### src/rtl/writeback_buffer_if.sv
// ============================================================================
// Module      : writeback_buffer_if
// Description : Bus bundle for the writeback buffer.
//               master : producer / register-file side (drives requests,
//                        stall and lookup addresses)
//               slave  : the buffer itself (drives ready, write port,
//                        lookup results and status)
// Ports       : none (signals only); parameter DEPTH sizes the Count field.
// Revision    : 1.0  initial release
// ============================================================================
`default_nettype none
`timescale 1ns/1ps

interface writeback_buffer_if #(
  parameter int DEPTH = 4
);
  localparam int CW = $clog2(DEPTH) + 1;

  // Producer request
  logic          Wb_Valid;
  logic          Wb_Ready;
  logic [4:0]    Wb_Addr;
  logic [31:0]   Wb_Data;

  // Register-file write port
  logic          Rf_Stall;
  logic          Rf_Wr_En;
  logic [4:0]    Rf_Write_Addr;
  logic [31:0]   Rf_Write_Data;

  // Bypass queries
  logic [4:0]    Lookup_Addr_1;
  logic [4:0]    Lookup_Addr_2;
  logic          Lookup_Hit_1;
  logic          Lookup_Hit_2;
  logic [31:0]   Lookup_Data_1;
  logic [31:0]   Lookup_Data_2;

  // Status
  logic [CW-1:0] Count;
  logic          Full;
  logic          Empty;

  modport master (
    output Wb_Valid, Wb_Addr, Wb_Data, Rf_Stall, Lookup_Addr_1, Lookup_Addr_2,
    input  Wb_Ready, Rf_Wr_En, Rf_Write_Addr, Rf_Write_Data,
           Lookup_Hit_1, Lookup_Hit_2, Lookup_Data_1, Lookup_Data_2,
           Count, Full, Empty
  );

  modport slave (
    input  Wb_Valid, Wb_Addr, Wb_Data, Rf_Stall, Lookup_Addr_1, Lookup_Addr_2,
    output Wb_Ready, Rf_Wr_En, Rf_Write_Addr, Rf_Write_Data,
           Lookup_Hit_1, Lookup_Hit_2, Lookup_Data_1, Lookup_Data_2,
           Count, Full, Empty
  );
endinterface

`default_nettype wire

### src/rtl/writeback_buffer.sv
// ============================================================================
// Module      : writeback_buffer
// Description : In-order FIFO of pending register writebacks with a
//               registered register-file write stage and two combinational
//               bypass lookup ports (newest queued entry wins, then the
//               write stage).
// Ports       : Clk_Core  - core clock
//               Rst_Core  - synchronous active-high reset
//               bus       - writeback_buffer_if.slave (request, write port,
//                           lookups, Count/Full/Empty)
// Parameters  : DEPTH     - number of entries, power of 2 in 2..16
// Revision    : 1.0  initial release
// ============================================================================
`default_nettype none
`timescale 1ns/1ps

module writeback_buffer #(
  parameter int DEPTH = 4
) (
  input  wire logic         Clk_Core,
  input  wire logic         Rst_Core,
  writeback_buffer_if.slave bus
);

  localparam int AW = $clog2(DEPTH);
  localparam int CW = AW + 1;
  localparam logic [CW-1:0] c_DEPTH_CNT = CW'(DEPTH);

  // Entry storage; only slots between head and head+count are meaningful,
  // so the array itself needs no reset.
  logic [4:0]    r_addr [DEPTH];
  logic [31:0]   r_data [DEPTH];

  logic [AW-1:0] r_head;
  logic [AW-1:0] r_tail;
  logic [CW-1:0] r_count;

  logic          r_wr_en;
  logic [4:0]    r_wr_addr;
  logic [31:0]   r_wr_data;

  logic          w_ready;
  logic          w_push;
  logic          w_pop;

  logic          w_hit_1;
  logic          w_hit_2;
  logic [31:0]   w_data_1;
  logic [31:0]   w_data_2;

  // Ready looks only at the current count, so a full buffer refuses a
  // request even when it is popping in the same cycle.
  assign w_ready = (r_count < c_DEPTH_CNT);
  // Writes to x0 are accepted (handshake completes) but never stored.
  assign w_push  = bus.Wb_Valid && w_ready && (bus.Wb_Addr != 5'd0);
  assign w_pop   = (r_count != '0) && !bus.Rf_Stall;

  // Storage write
  always_ff @(posedge Clk_Core) begin
    if (!Rst_Core && w_push) begin
      r_addr[r_tail] <= bus.Wb_Addr;
      r_data[r_tail] <= bus.Wb_Data;
    end
  end

  // Pointers and occupancy; pointer width makes the wrap modulo DEPTH.
  always_ff @(posedge Clk_Core) begin
    if (Rst_Core) begin
      r_head  <= '0;
      r_tail  <= '0;
      r_count <= '0;
    end else begin
      if (w_push) begin
        r_tail <= r_tail + AW'(1);
      end
      if (w_pop) begin
        r_head <= r_head + AW'(1);
      end
      case ({w_push, w_pop})
        2'b10:   r_count <= r_count + CW'(1);
        2'b01:   r_count <= r_count - CW'(1);
        default: r_count <= r_count;
      endcase
    end
  end

  // Register-file write stage: address/data hold between pops.
  always_ff @(posedge Clk_Core) begin
    if (Rst_Core) begin
      r_wr_en   <= 1'b0;
      r_wr_addr <= 5'd0;
      r_wr_data <= 32'd0;
    end else begin
      r_wr_en <= w_pop;
      if (w_pop) begin
        r_wr_addr <= r_addr[r_head];
        r_wr_data <= r_data[r_head];
      end
    end
  end

  // Bypass lookup. Start from the write stage (lowest priority), then walk
  // the queue oldest to newest so the newest matching entry overrides.
  always_comb begin
    logic [AW-1:0] w_idx;
    w_idx    = '0;
    w_hit_1  = (bus.Lookup_Addr_1 != 5'd0) && r_wr_en &&
               (r_wr_addr == bus.Lookup_Addr_1);
    w_data_1 = w_hit_1 ? r_wr_data : 32'd0;
    w_hit_2  = (bus.Lookup_Addr_2 != 5'd0) && r_wr_en &&
               (r_wr_addr == bus.Lookup_Addr_2);
    w_data_2 = w_hit_2 ? r_wr_data : 32'd0;
    for (int i = 0; i < DEPTH; i++) begin
      w_idx = r_head + AW'(i);
      if (CW'(i) < r_count) begin
        if ((bus.Lookup_Addr_1 != 5'd0) && (r_addr[w_idx] == bus.Lookup_Addr_1)) begin
          w_hit_1  = 1'b1;
          w_data_1 = r_data[w_idx];
        end
        if ((bus.Lookup_Addr_2 != 5'd0) && (r_addr[w_idx] == bus.Lookup_Addr_2)) begin
          w_hit_2  = 1'b1;
          w_data_2 = r_data[w_idx];
        end
      end
    end
  end

  assign bus.Wb_Ready      = w_ready;
  assign bus.Rf_Wr_En      = r_wr_en;
  assign bus.Rf_Write_Addr = r_wr_addr;
  assign bus.Rf_Write_Data = r_wr_data;
  assign bus.Lookup_Hit_1  = w_hit_1;
  assign bus.Lookup_Hit_2  = w_hit_2;
  assign bus.Lookup_Data_1 = w_data_1;
  assign bus.Lookup_Data_2 = w_data_2;
  assign bus.Count         = r_count;
  assign bus.Full          = (r_count == c_DEPTH_CNT);
  assign bus.Empty         = (r_count == '0);

endmodule

`default_nettype wire
### src/flat_wrapper.sv
// flat-port wrapper written by rule: the top's interface ports become plain ports
module writeback_buffer_flat 
#(
  parameter int DEPTH = 4
)
  (Clk_Core, Rst_Core, bus_Wb_Valid, bus_Wb_Addr, bus_Wb_Data, bus_Rf_Stall, bus_Lookup_Addr_1, bus_Lookup_Addr_2, bus_Wb_Ready, bus_Rf_Wr_En, bus_Rf_Write_Addr, bus_Rf_Write_Data, bus_Lookup_Hit_1, bus_Lookup_Hit_2, bus_Lookup_Data_1, bus_Lookup_Data_2, bus_Count, bus_Full, bus_Empty);
  writeback_buffer_if #(.DEPTH(DEPTH)) bus_i ();
  input  wire logic Clk_Core;
  input  wire logic Rst_Core;
  input wire logic [$bits(bus_i.Wb_Valid)-1:0] bus_Wb_Valid;
  input wire logic [$bits(bus_i.Wb_Addr)-1:0] bus_Wb_Addr;
  input wire logic [$bits(bus_i.Wb_Data)-1:0] bus_Wb_Data;
  input wire logic [$bits(bus_i.Rf_Stall)-1:0] bus_Rf_Stall;
  input wire logic [$bits(bus_i.Lookup_Addr_1)-1:0] bus_Lookup_Addr_1;
  input wire logic [$bits(bus_i.Lookup_Addr_2)-1:0] bus_Lookup_Addr_2;
  output wire logic [$bits(bus_i.Wb_Ready)-1:0] bus_Wb_Ready;
  output wire logic [$bits(bus_i.Rf_Wr_En)-1:0] bus_Rf_Wr_En;
  output wire logic [$bits(bus_i.Rf_Write_Addr)-1:0] bus_Rf_Write_Addr;
  output wire logic [$bits(bus_i.Rf_Write_Data)-1:0] bus_Rf_Write_Data;
  output wire logic [$bits(bus_i.Lookup_Hit_1)-1:0] bus_Lookup_Hit_1;
  output wire logic [$bits(bus_i.Lookup_Hit_2)-1:0] bus_Lookup_Hit_2;
  output wire logic [$bits(bus_i.Lookup_Data_1)-1:0] bus_Lookup_Data_1;
  output wire logic [$bits(bus_i.Lookup_Data_2)-1:0] bus_Lookup_Data_2;
  output wire logic [$bits(bus_i.Count)-1:0] bus_Count;
  output wire logic [$bits(bus_i.Full)-1:0] bus_Full;
  output wire logic [$bits(bus_i.Empty)-1:0] bus_Empty;
  assign bus_i.Wb_Valid = bus_Wb_Valid;
  assign bus_i.Wb_Addr = bus_Wb_Addr;
  assign bus_i.Wb_Data = bus_Wb_Data;
  assign bus_i.Rf_Stall = bus_Rf_Stall;
  assign bus_i.Lookup_Addr_1 = bus_Lookup_Addr_1;
  assign bus_i.Lookup_Addr_2 = bus_Lookup_Addr_2;
  assign bus_Wb_Ready = bus_i.Wb_Ready;
  assign bus_Rf_Wr_En = bus_i.Rf_Wr_En;
  assign bus_Rf_Write_Addr = bus_i.Rf_Write_Addr;
  assign bus_Rf_Write_Data = bus_i.Rf_Write_Data;
  assign bus_Lookup_Hit_1 = bus_i.Lookup_Hit_1;
  assign bus_Lookup_Hit_2 = bus_i.Lookup_Hit_2;
  assign bus_Lookup_Data_1 = bus_i.Lookup_Data_1;
  assign bus_Lookup_Data_2 = bus_i.Lookup_Data_2;
  assign bus_Count = bus_i.Count;
  assign bus_Full = bus_i.Full;
  assign bus_Empty = bus_i.Empty;
  writeback_buffer #(.DEPTH(DEPTH)) u_core (.Clk_Core(Clk_Core), .Rst_Core(Rst_Core), .bus(bus_i));
endmodule
### config.mk
export PLATFORM = asap7
export DESIGN_NAME = writeback_buffer_flat
export DESIGN_NICKNAME = d
export VERILOG_FILES = /design/src/rtl/writeback_buffer_if.sv /design/src/rtl/writeback_buffer.sv /design/src/flat_wrapper.sv
export SDC_FILE = /design/constraint.sdc
export NUM_CORES = 1
export LEC_CHECK = 0
export ABC_AREA = 1
export BUFFER_PORTS_ARGS = -buffer_cell BUFx2_ASAP7_75t_R
export CAP_MARGIN = 20
export CELL_PAD_IN_SITES_DETAIL_PLACEMENT = 1
export CELL_PAD_IN_SITES_GLOBAL_PLACEMENT = 1
export CORE_MARGIN = 0.75
export CORE_UTILIZATION = 43
export CORNER = TC
export CTS_CLUSTER_SIZE = 24
export DETAILED_ROUTE_END_ITERATION = 10
export PLACE_DENSITY = 0.82
export SETUP_SLACK_MARGIN = 10.0
export SYNTH_ARGS = -nofsm -noshare
export SYNTH_HDL_FRONTEND = slang
export SYNTH_SLANG_ARGS = --single-unit
### constraint.sdc
# times in ps, capacitances in fF
create_clock -name Clk_Core -period 460 [get_ports Clk_Core]
set_input_delay 92 -clock Clk_Core [delete_from_list [all_inputs] [get_ports Clk_Core]]
set_output_delay 92 -clock Clk_Core [all_outputs]
set_load 1 [all_outputs]
==> run_results.csv, run 1 <==
group,metric,value,unit
placed_design,placement.io_buffers,160,
detailed_routing,initialDrtViolationCount,407,
logic_synthesis,synth.most_common_cell,"AO21x1",
timing,setup_viol_count_final,66,
timing,hold_viol,0,
floorplanning,die_w,26.3,um
placed_design,place_ws,-42.1,ps
run_status,status,"complete, but fails checks",
logic_synthesis,syn_avg_cell_area,0.112,sq um
critical_path,critPathArrivalTime,500,ps
logic_synthesis,syn_inst,2361,
power,ir_worst_vdd,4.74,mV
global_routing,grt_pass1_vias,21200,
clock_network,cts-root-buf,"BUFx8",
floorplanning,dieArea,690,sq um
global_routing,groute.usage.overall,14.1,%
placed_design,dp_hpwl,5880,um
timing,max_slew_margin,38.9,%
critical_path,cp.required,368,ps
logic_synthesis,synth_nets,2412,
timing,worst_slack,-132,ps
logic_synthesis,netlist_area,264,sq um
timing,period_needed,592,ps
finish,layout-area-overhead-vs-synth,14.8,%
logic_synthesis,ys.flop_type,"DFFHQNx1",
critical_path,crit_path_cell_trace,"BUFx12f > BUFx8 > NOR2x1 > INVx1 > AOI21x1 > OAI21x1 > NAND2x1 > NAND2x1 > NOR3x2 > INVx2 > BUFx12f > NOR2x1 > NOR2x1 > AOI21x1 > BUFx2",
timing,rsz0062_at_grt,"yes",
run_status,violations,"setup timing",
finish,nets,2619,
power,p_leak,303,nW
floorplanning,fp.dieH,26.3,um
critical_path,startpoint_type,"register",
clock_network,hold_buffers,0,
logic_synthesis,synth_top_area_cell,"DFFHQNx1",
logic_synthesis,yosys-top-cells-area,"DFFHQNx1, AO21x1, NOR2x1",
detailed_routing,wl_per_cell,3.06,um
logic_synthesis,synth_top_cells_by_count,"AO21x1, NOR2x1, AOI21x1",
floorplanning,core_region_area,608,sq um
floorplanning,boundaryPins,161,
flow_run,maxCapViolations,0,
timing,drv_slew,0,
critical_path,slowest_delay,77,ps
timing,max_freq,1690,MHz
clock_network,cts_tree,"done",
clock_network,htree_num_levels,4,
global_routing,grt_max_degree,66,
detailed_routing,drc,0,
detailed_routing,finalWirelength,8460,um
critical_path,path_max_fanout,19,
timing,tightest_slew,196,ps
detailed_routing,firstDrtPassIters,4,
detailed_routing,postRouteAntennaNets,0,
global_routing,grt_pass1_wl,12200,um
critical_path,r2r_cells,7,
floorplanning,start_util,43.4,%
global_routing,overflow,0,
placed_design,gp_congestion,0.620,
clock_network,clk_pin_slew,17,ps
finish,fillers,4223,
detailed_routing,via_per_inst,8.26,
logic_synthesis,ys_seq_area_share,21.5,%
timing,finalCritPeriodShare,129,%
floorplanning,rows,91,
critical_path,slowest_stage,"DFFHQNx3",
clock_network,clock_latency,84,ps
logic_synthesis,yosysWarningCount,1,
critical_path,cp_common_cell,"NOR2x1",
clock_network,clockBufferDepth,2,
finish,post-route-util,49.9,%
finish,seqCellArea,56.9,sq um
logic_synthesis,async_reset_ff_share,0,%
critical_path,path_class,"reg2out",
clock_network,clock_sinks,195,
hold_path,min_path_type,"in2reg",
critical_path,end_kind,"output pin",
logic_synthesis,synth_top_area_share,21.5,%
logic_synthesis,ys_ff_latch,195,
logic_synthesis,yosysUniqueCellTypes,35,
power,p_per_area,10900,mW/mm^2
finish,drive_gt1_share,28.6,%
finish,multiInputGateArea,188,sq um
timing,fin_skew,6.46,ps
clock_network,numCtsBuffers,17,
hold_path,holdPathStages,2,
detailed_routing,via_count,22800,
finish,antenna_cells,0,
cells by family (layout without fill, tap and decap cells):
kind of cell | Yosys count | in the layout | synth area share (%)
buf+inv | 303 | 522 | 8.19
simple gates | 836 | 836 | 30.5
flops | 195 | 195 | 21.5
xor+xnor | 22 | 23 | 1.34
compound gates | 1005 | 1005 | 38.4
registers in the layout, indices dropped and copies added, names as in the netlist, named ones only:
signal	flops
u_core.r_tail	2
u_core.bus.Rf_Write_Data	32
u_core.r_head	2
u_core.bus.Rf_Write_Addr	5
u_core.r_addr	20
u_core.r_data	128
u_core.bus.Count	3
u_core.bus.Rf_Wr_En	1
cell usage in the layout, fill, tap and decap left out, types with 73 or more instances in the layout:
cell,n
AND2x2,209
DFFHQNx1,191
AO21x1,541
NOR2x1,412
INVx1,86
AOI21x1,242
NAND2x1,73
BUFx3,170
OAI21x1,197
BUFx2,133
power by group:
part           internal (mW)  switching, mW  total (mW)
clock                  0.344          0.233       0.576
sequential             0.760          0.192       0.952
combinational          0.833          0.951        1.78
total                   1.94           1.38        3.31
area by class of cell:
cell class	instances	area share [%]
clock buffers	25	2.39
inverters	98	1.52
clock inverters	7	0.317
multi-input cells	1864	61.9
well taps	182	1.75
flip-flops and latches	195	18.8
repair buffers	392	13.3
critical path, delay by kind of cell (launching register included):
family / cells / cell delay (ps)
AO/OA/AOI/OAI: 3 / 50
buffers and inverters: 6 / 143
AND/OR/NAND/NOR: 6 / 119
flip-flops: 1 / 77
timing repair:
item	4_1_cts	5_1_grt
setup endpoints to repair	66	66
pin swaps	5	20
gates cloned	6	7
setup buffers	8	9
resized for setup	48	87
final timing paths:
check | start | endpoint | slack, ps
worst min register to register | u_core.r_data[3][21]$_DFFE_PP_ | u_core.r_data[3][21]$_DFFE_PP_ | 78
worst max register to register | u_core.bus.Count[1]$_SDFFE_PP0P_ | u_core.bus.Rf_Write_Data[21]$_SDFFE_PP0P_ | 82
worst min-delay path | bus_Wb_Data[13] | u_core.r_data[1][13]$_DFFE_PP_ | 34
worst max-delay path | u_core.r_head[0]$_SDFFE_PP0P_ | bus_Lookup_Data_1[8] | -132
routing by layer:
metal	routed length [um]	vias to the layer above	GRT usage, %
M7	0	-	0
M3	4330	1646	30.3
M5	278	2	3.51
M6	0	0	0
M2	2840	12600	30.5
M1	-	8314	-
M4	1020	220	3.68
stage by stage:
step	instance area [sq um]	hold slack (ps)	std cells	power [mW]	TNS, ps
global placement	286	74.3	2701	2.62	-1907
detailed placement	286	76.4	2701	2.66	-2328
CTS	298	24.2	2747	3.25	-7610
floorplan	264	72.3	2361	2.34	0
finish	303	33.6	2763	3.31	-8083
global route	303	27.3	2763	3.40	-9014
(Power assumes the default switching activity.)
==> inputs of run 2 (changes only) <==
- MAX_ROUTING_LAYER: not set -> M5
==> run_results.csv, run 2 (same netlist as run 1, synthesis figures left out) <==
group,metric,value,unit
run_status,status,"complete, but fails checks",
run_status,violations,"setup timing",
detailed_routing,firstDrtPassIters,4,
clock_network,numCtsBuffers,17,
finish,top_register,"u_core.r_data",
global_routing,grt_pass1_wl,12400,um
placed_design,gp_congestion,0.721,
power,clkPwrFrac,15.5,%
floorplanning,start_util,43.4,%
detailed_routing,via_count,23100,
hold_path,min_from,"bus_Wb_Data[6]",
clock_network,clock_latency,93,ps
detailed_routing,m3_length,4490,um
global_routing,groute.usage.overall,18.7,%
placed_design,dp_hpwl,5840,um
critical_path,path_max_fanout,20,
finish,nets,2653,
finish,layout-area-overhead-vs-synth,16.9,%
detailed_routing,via_per_inst,8.28,
power,p_leak,313,nW
floorplanning,fp.dieH,26.3,um
clock_network,hold_buffers,0,
finish,fillers,4223,
power,p_sw_share,42.2,%
detailed_routing,wl_per_cell,3.11,um
timing,setup_viol_count_final,66,
clock_network,clk_pin_slew,17,ps
finish,largest_reg_flops,128,
floorplanning,dieArea,690,sq um
detailed_routing,finalWirelength,8700,um
finish,final_common_cell,"AO21x1",
hold_path,min_path_type,"in2reg",
floorplanning,boundaryPins,161,
timing,max_freq,1650,MHz
flow_run,maxCapViolations,0,
clock_network,clockBufferDepth,2,
clock_network,cts-root-buf,"BUFx8",
critical_path,rr_endpoint,"u_core.r_data[3][12]$_DFFE_PP_",
power,p_comb_share,55.9,%
power,switchingPower,1.40,mW
detailed_routing,postRouteAntennaNets,0,
clock_network,htree_num_levels,4,
timing,tightest_slew,248,ps
clock_network,cts_tree,"done",
floorplanning,core_region_area,608,sq um
timing,setup_tns,-8885,ps
global_routing,grt_pass1_vias,21400,
critical_path,end_kind,"output pin",
global_routing,grt_max_degree,75,
timing,rsz0062_at_grt,"yes",
floorplanning,rows,91,
placed_design,placement.io_buffers,160,
finish,drive_gt1_share,30.2,%
clock_network,clock_sinks,195,
critical_path,critPathArrivalTime,513,ps
critical_path,reg2reg_slack,83,ps
finish,post_layout_nonfiller_instances,2794,
detailed_routing,m4_length,1020,um
critical_path,worstReg2RegStart,"u_core.bus.Count[2]$_SDFFE_PP0P_",
timing,fin_skew,19.2,ps
timing,finalCritPeriodShare,132,%
critical_path,r2r_cells,7,
timing,hold_viol,0,
timing,period_needed,605,ps
hold_path,min_to,"u_core.r_data[3][6]$_DFFE_PP_",
hold_path,holdPathStages,2,
finish,layout_common_cells,"AO21x1, NOR2x1, AOI21x1, BUFx3, AND2x2",
critical_path,path_class,"reg2out",
finish,antenna_cells,0,
critical_path,cp.required,368,ps
finish,seqCellArea,56.9,sq um
timing,worst_slack,-145,ps
detailed_routing,wl_m2,2900,um
critical_path,startpoint_type,"register",
finish,multiInputGateArea,190,sq um
finish,post-route-util,50.8,%
placed_design,dp_cells,2696,
power,design_power_total,3.33,mW
floorplanning,die_w,26.3,um
power,intPower,1.92,mW
power,p_per_area,10800,mW/mm^2
detailed_routing,drc,0,
power,p_seq_share,28.6,%
timing,drv_slew,0,
detailed_routing,initialDrtViolationCount,375,
global_routing,overflow,0,
timing,max_slew_margin,22.5,%
power,ir_worst_vdd,4.01,mV
==> run 2: changes by cell type in the layout (fill, tap and decap cells not counted), moves of 8 or more <==
cell	change
NOR3x1	-8
NAND2x1	-12
BUFx2	-26
BUFx3	+48
NOR3x2	+8
NAND2x2	+12
==> run 2: worst max-delay path by stage <==
stage                     cells past startpoint                          start  slack [ps]                     to
after global placement                       11  u_core.r_head[0]$_SDFFE_PP0P_         -35  bus_Lookup_Data_2[23]
after detailed placement                     11  u_core.r_head[0]$_SDFFE_PP0P_         -39  bus_Lookup_Data_2[22]
after CTS                                    12  u_core.r_head[0]$_SDFFE_PP0P_        -125  bus_Lookup_Data_1[23]
final                                        13  u_core.r_head[0]$_SDFFE_PP0P_        -145  bus_Lookup_Data_2[19]
after global routing                         15  u_core.r_head[0]$_SDFFE_PP0P_        -157  bus_Lookup_Data_1[23]
after floorplan                              13           bus_Lookup_Addr_1[1]           9  bus_Lookup_Data_1[10]
==> run 2: layer usage <==
layer / vias up / GRT usage [%] / part of all wire (%)
M6: 0 / - / 0
M3: 1648 / 31.1 / 52
M1: 8374 / - / -
M5: 0 / 3.52 / 3.4
M4: 235 / 3.65 / 12
M2: 12900 / 31.0 / 33
M7: - / - / 0
==> run 2: power by group through the flow <==
stage          clock network [mW]  logic [mW]  registers [mW]
5_1_grt                     0.534        1.91           0.962
3_5_place_dp                    0        1.70           0.961
3_3_place_gp                    0        1.66           0.954
2_1_floorplan                   0        1.41           0.930
4_1_cts                     0.516        1.75           0.947
6_report                    0.516        1.86           0.952
==> run 2: per-stage QoR <==
| stage | hold WS, ps | cell area, sq um | setup WS, ps |
|---|---|---|---|
| after global placement | 74.4 | 286 | -34.7 |
| after floorplan | 72.3 | 264 | 8.85 |
| after CTS | 23.3 | 302 | -125 |
| after global routing | 19.4 | 308 | -157 |
| final | 24.7 | 308 | -145 |
| after detailed placement | 76.5 | 286 | -38.9 |
==> run 2: critical path, stage by stage (launching register included) <==
cell	delay, ps
DFFHQNx3	76
BUFx6f	28
BUFx16f	25
NOR2x1	19
OAI21x1	20
NAND2x1	24
XOR2x2	32
NAND3x1	24
NOR2x2	25
BUFx10	35
AOI21x1	31
OAI21x1	17
AOI21x1	13
BUFx2	21
==> run 2: cell type report <==
cell class	count	area share, %
clock inverters	8	0.392
repair buffers	425	14.5
well taps	182	1.72
flip-flops and latches	195	18.5
repair inverters	1	0.0331
inverters	98	1.48
clock buffers	21	1.99
multi-input cells	1864	61.5
==> run 2: timing repair <==
action,in CTS,in global routing
setup endpoints to repair,66,66
pin swaps,21,56
setup buffers,24,34
gates cloned,10,4
gates resized for setup,104,78
==> inputs of run 3 (changes only) <==
--- a/config.mk
+++ b/config.mk
@@ -12,3 +12,3 @@
 export CELL_PAD_IN_SITES_GLOBAL_PLACEMENT = 1
-export CORE_MARGIN = 0.75
+export CORE_MARGIN = 1.2
 export CORE_UTILIZATION = 43
==> constraint.sdc (replaced) <==
# times in ps, capacitances in fF
create_clock -name Clk_Core -period 460 [get_ports Clk_Core]
set_input_delay 0 -clock Clk_Core [delete_from_list [all_inputs] [get_ports Clk_Core]]
set_output_delay 0 -clock Clk_Core [all_outputs]
set_load 1 [all_outputs]
==> run_results.csv, run 3 (same netlist as run 1, synthesis figures left out) <==
group,metric,value,unit
run_status,status,"complete, but fails checks",
run_status,violations,"setup timing",
placed_design,gp_congestion,0.675,
power,p_per_area,10800,mW/mm^2
clock_network,clk_pin_slew,16,ps
flow_run,maxCapViolations,0,
timing,holdWs,7.39,ps
finish,multiInputGateArea,189,sq um
critical_path,path_class,"reg2out",
floorplanning,fp.dieH,27.2,um
timing,max_freq,1930,MHz
critical_path,crit_path_cell_trace,"BUFx6f > XNOR2x2 > BUFx3 > OAI21x1 > AOI21x1 > NOR2x1 > NAND2x1 > NOR3x1 > BUFx10 > AOI21x1 > OAI21x1 > AOI21x1 > BUFx2",
timing,drv_slew,0,
finish,top_register,"u_core.r_data",
critical_path,reg2reg_slack,94,ps
critical_path,cp_common_cell,"AOI21x1",
clock_network,clock_sinks,195,
timing,rsz0062_at_grt,"yes",
critical_path,critPathArrivalTime,518,ps
placed_design,dp_hpwl,5510,um
finish,stdcell_area,305,sq um
critical_path,slowest_delay,74,ps
global_routing,grt_pass1_vias,21600,
finish,fillers,4317,
finish,post-route-util,50.3,%
clock_network,numCtsBuffers,17,
critical_path,end_kind,"output pin",
timing,setup_viol_count_final,66,
clock_network,clockBufferDepth,2,
clock_network,htree_num_levels,4,
detailed_routing,via_count,22800,
finish,antenna_cells,0,
finish,largest_reg_flops,128,
critical_path,cp.required,460,ps
floorplanning,dieArea,738,sq um
detailed_routing,m3_length,4300,um
critical_path,path_max_fanout,32,
timing,tightest_slew,194,ps
detailed_routing,m4_length,864,um
finish,layout-area-overhead-vs-synth,15.5,%
global_routing,overflow,0,
placed_design,place_area,272,sq um
finish,drive_gt1_share,30.4,%
detailed_routing,wl_per_cell,2.94,um
detailed_routing,via_per_inst,8.07,
critical_path,startpoint_type,"register",
timing,max_slew_margin,39.4,%
timing,period_needed,518,ps
global_routing,grt_max_degree,75,
placed_design,placement.io_buffers,160,
power,p_leak,289,nW
critical_path,path_buf_inv,4,
floorplanning,rows,91,
critical_path,slowest_stage,"DFFHQNx3",
detailed_routing,firstDrtPassIters,4,
clock_network,cts_tree,"done",
floorplanning,die_w,27.2,um
global_routing,grt_pass1_wl,12200,um
hold_path,min_path_type,"in2reg",
detailed_routing,drc,0,
detailed_routing,postRouteAntennaNets,0,
floorplanning,core_region_area,606,sq um
finish,nets,2686,
finish,final_common_cell,"AO21x1",
timing,worst_slack,-58.5,ps
detailed_routing,wl_m2,2900,um
timing,hold_viol,0,
finish,layout_common_cells,"AO21x1, NOR2x1, BUFx2, AOI21x1, AND2x2",
timing,finalCritPeriodShare,113,%
critical_path,cpLargestDelayFamily,"compound AO/OA/AOI/OAI gates",
timing,fin_skew,9.23,ps
finish,seqCellArea,56.9,sq um
floorplanning,boundaryPins,161,
clock_network,cts-root-buf,"BUFx8",
floorplanning,start_util,43.5,%
timing,setup_tns,-3057,ps
clock_network,clock_latency,86,ps
global_routing,groute.usage.overall,17.2,%
detailed_routing,finalWirelength,8320,um
power,ir_worst_vdd,4.90,mV
detailed_routing,initialDrtViolationCount,445,
[run 3: layout make-up]
cell class              instances  area share, %
multi-input cells            1863           61.8
well taps                     182           1.74
clock inverters                 7          0.540
inverters                      98           1.50
flip-flops and latches        195           18.7
repair buffers                460           13.4
clock buffers                  25           2.36
[run 3: through the flow]
step	power [mW]	instances	setup slack (ps)
floorplan	2.34	2361	120
global placement	2.51	2569	25.9
detailed placement	2.54	2569	14.4
CTS	3.22	2818	-36.3
global route	3.37	2830	-67.2
finish	3.28	2830	-58.5
[run 3: worst register-to-register path, stage delays in order, from the launching register on]
cell and delay (ps):
DFFHQNx1 78, NAND3x1 61, NOR2x1 38, AND3x1 29, BUFx6f 29, NOR2x1 74
AO21x1 22, BUFx2 19
[run 3: routing by layer]
layer	part of all wire, %	global-route usage (%)	vias to the layer above
M4	10	2.87	225
M6	0	-	0
M5	3.0	3.01	0
M2	35	29.2	12700
M7	0	-	-
M3	52	28.6	1468
M1	-	-	8438
[run 3: what timing repair did]
action | in CTS | in global routing
setup buffers | 17 | 11
resized for setup | 87 | 29
cloned | 2 | 1
hold endpoints to repair | 161 | 0
hold buffers | 198 | 0
setup endpoints to repair | 66 | 66
pin swaps | 6 | 14
[run 3: path summary, 6_finish.rpt]
| check | start | to | cells past startpoint |
|---|---|---|---|
| setup / recovery | u_core.r_head[0]$_SDFFE_PP0P_ | bus_Lookup_Data_2[21] | 13 |
| hold / removal | bus_Rf_Stall | u_core.bus.Rf_Wr_En$_SDFF_PP0_ | 7 |
| setup reg to reg | u_core.bus.Count[2]$_SDFFE_PP0P_ | u_core.r_data[1][14]$_DFFE_PP_ | 7 |
| hold reg to reg | u_core.r_tail[0]$_SDFFE_PP0P_ | u_core.r_tail[0]$_SDFFE_PP0P_ | 2 |
[run 3: report_power, final]
group	leakage, nW	switching [mW]	internal [mW]
Combinational	232	0.951	0.799
Sequential	44.6	0.198	0.760
Clock	12.4	0.232	0.344
Total	289	1.38	1.90
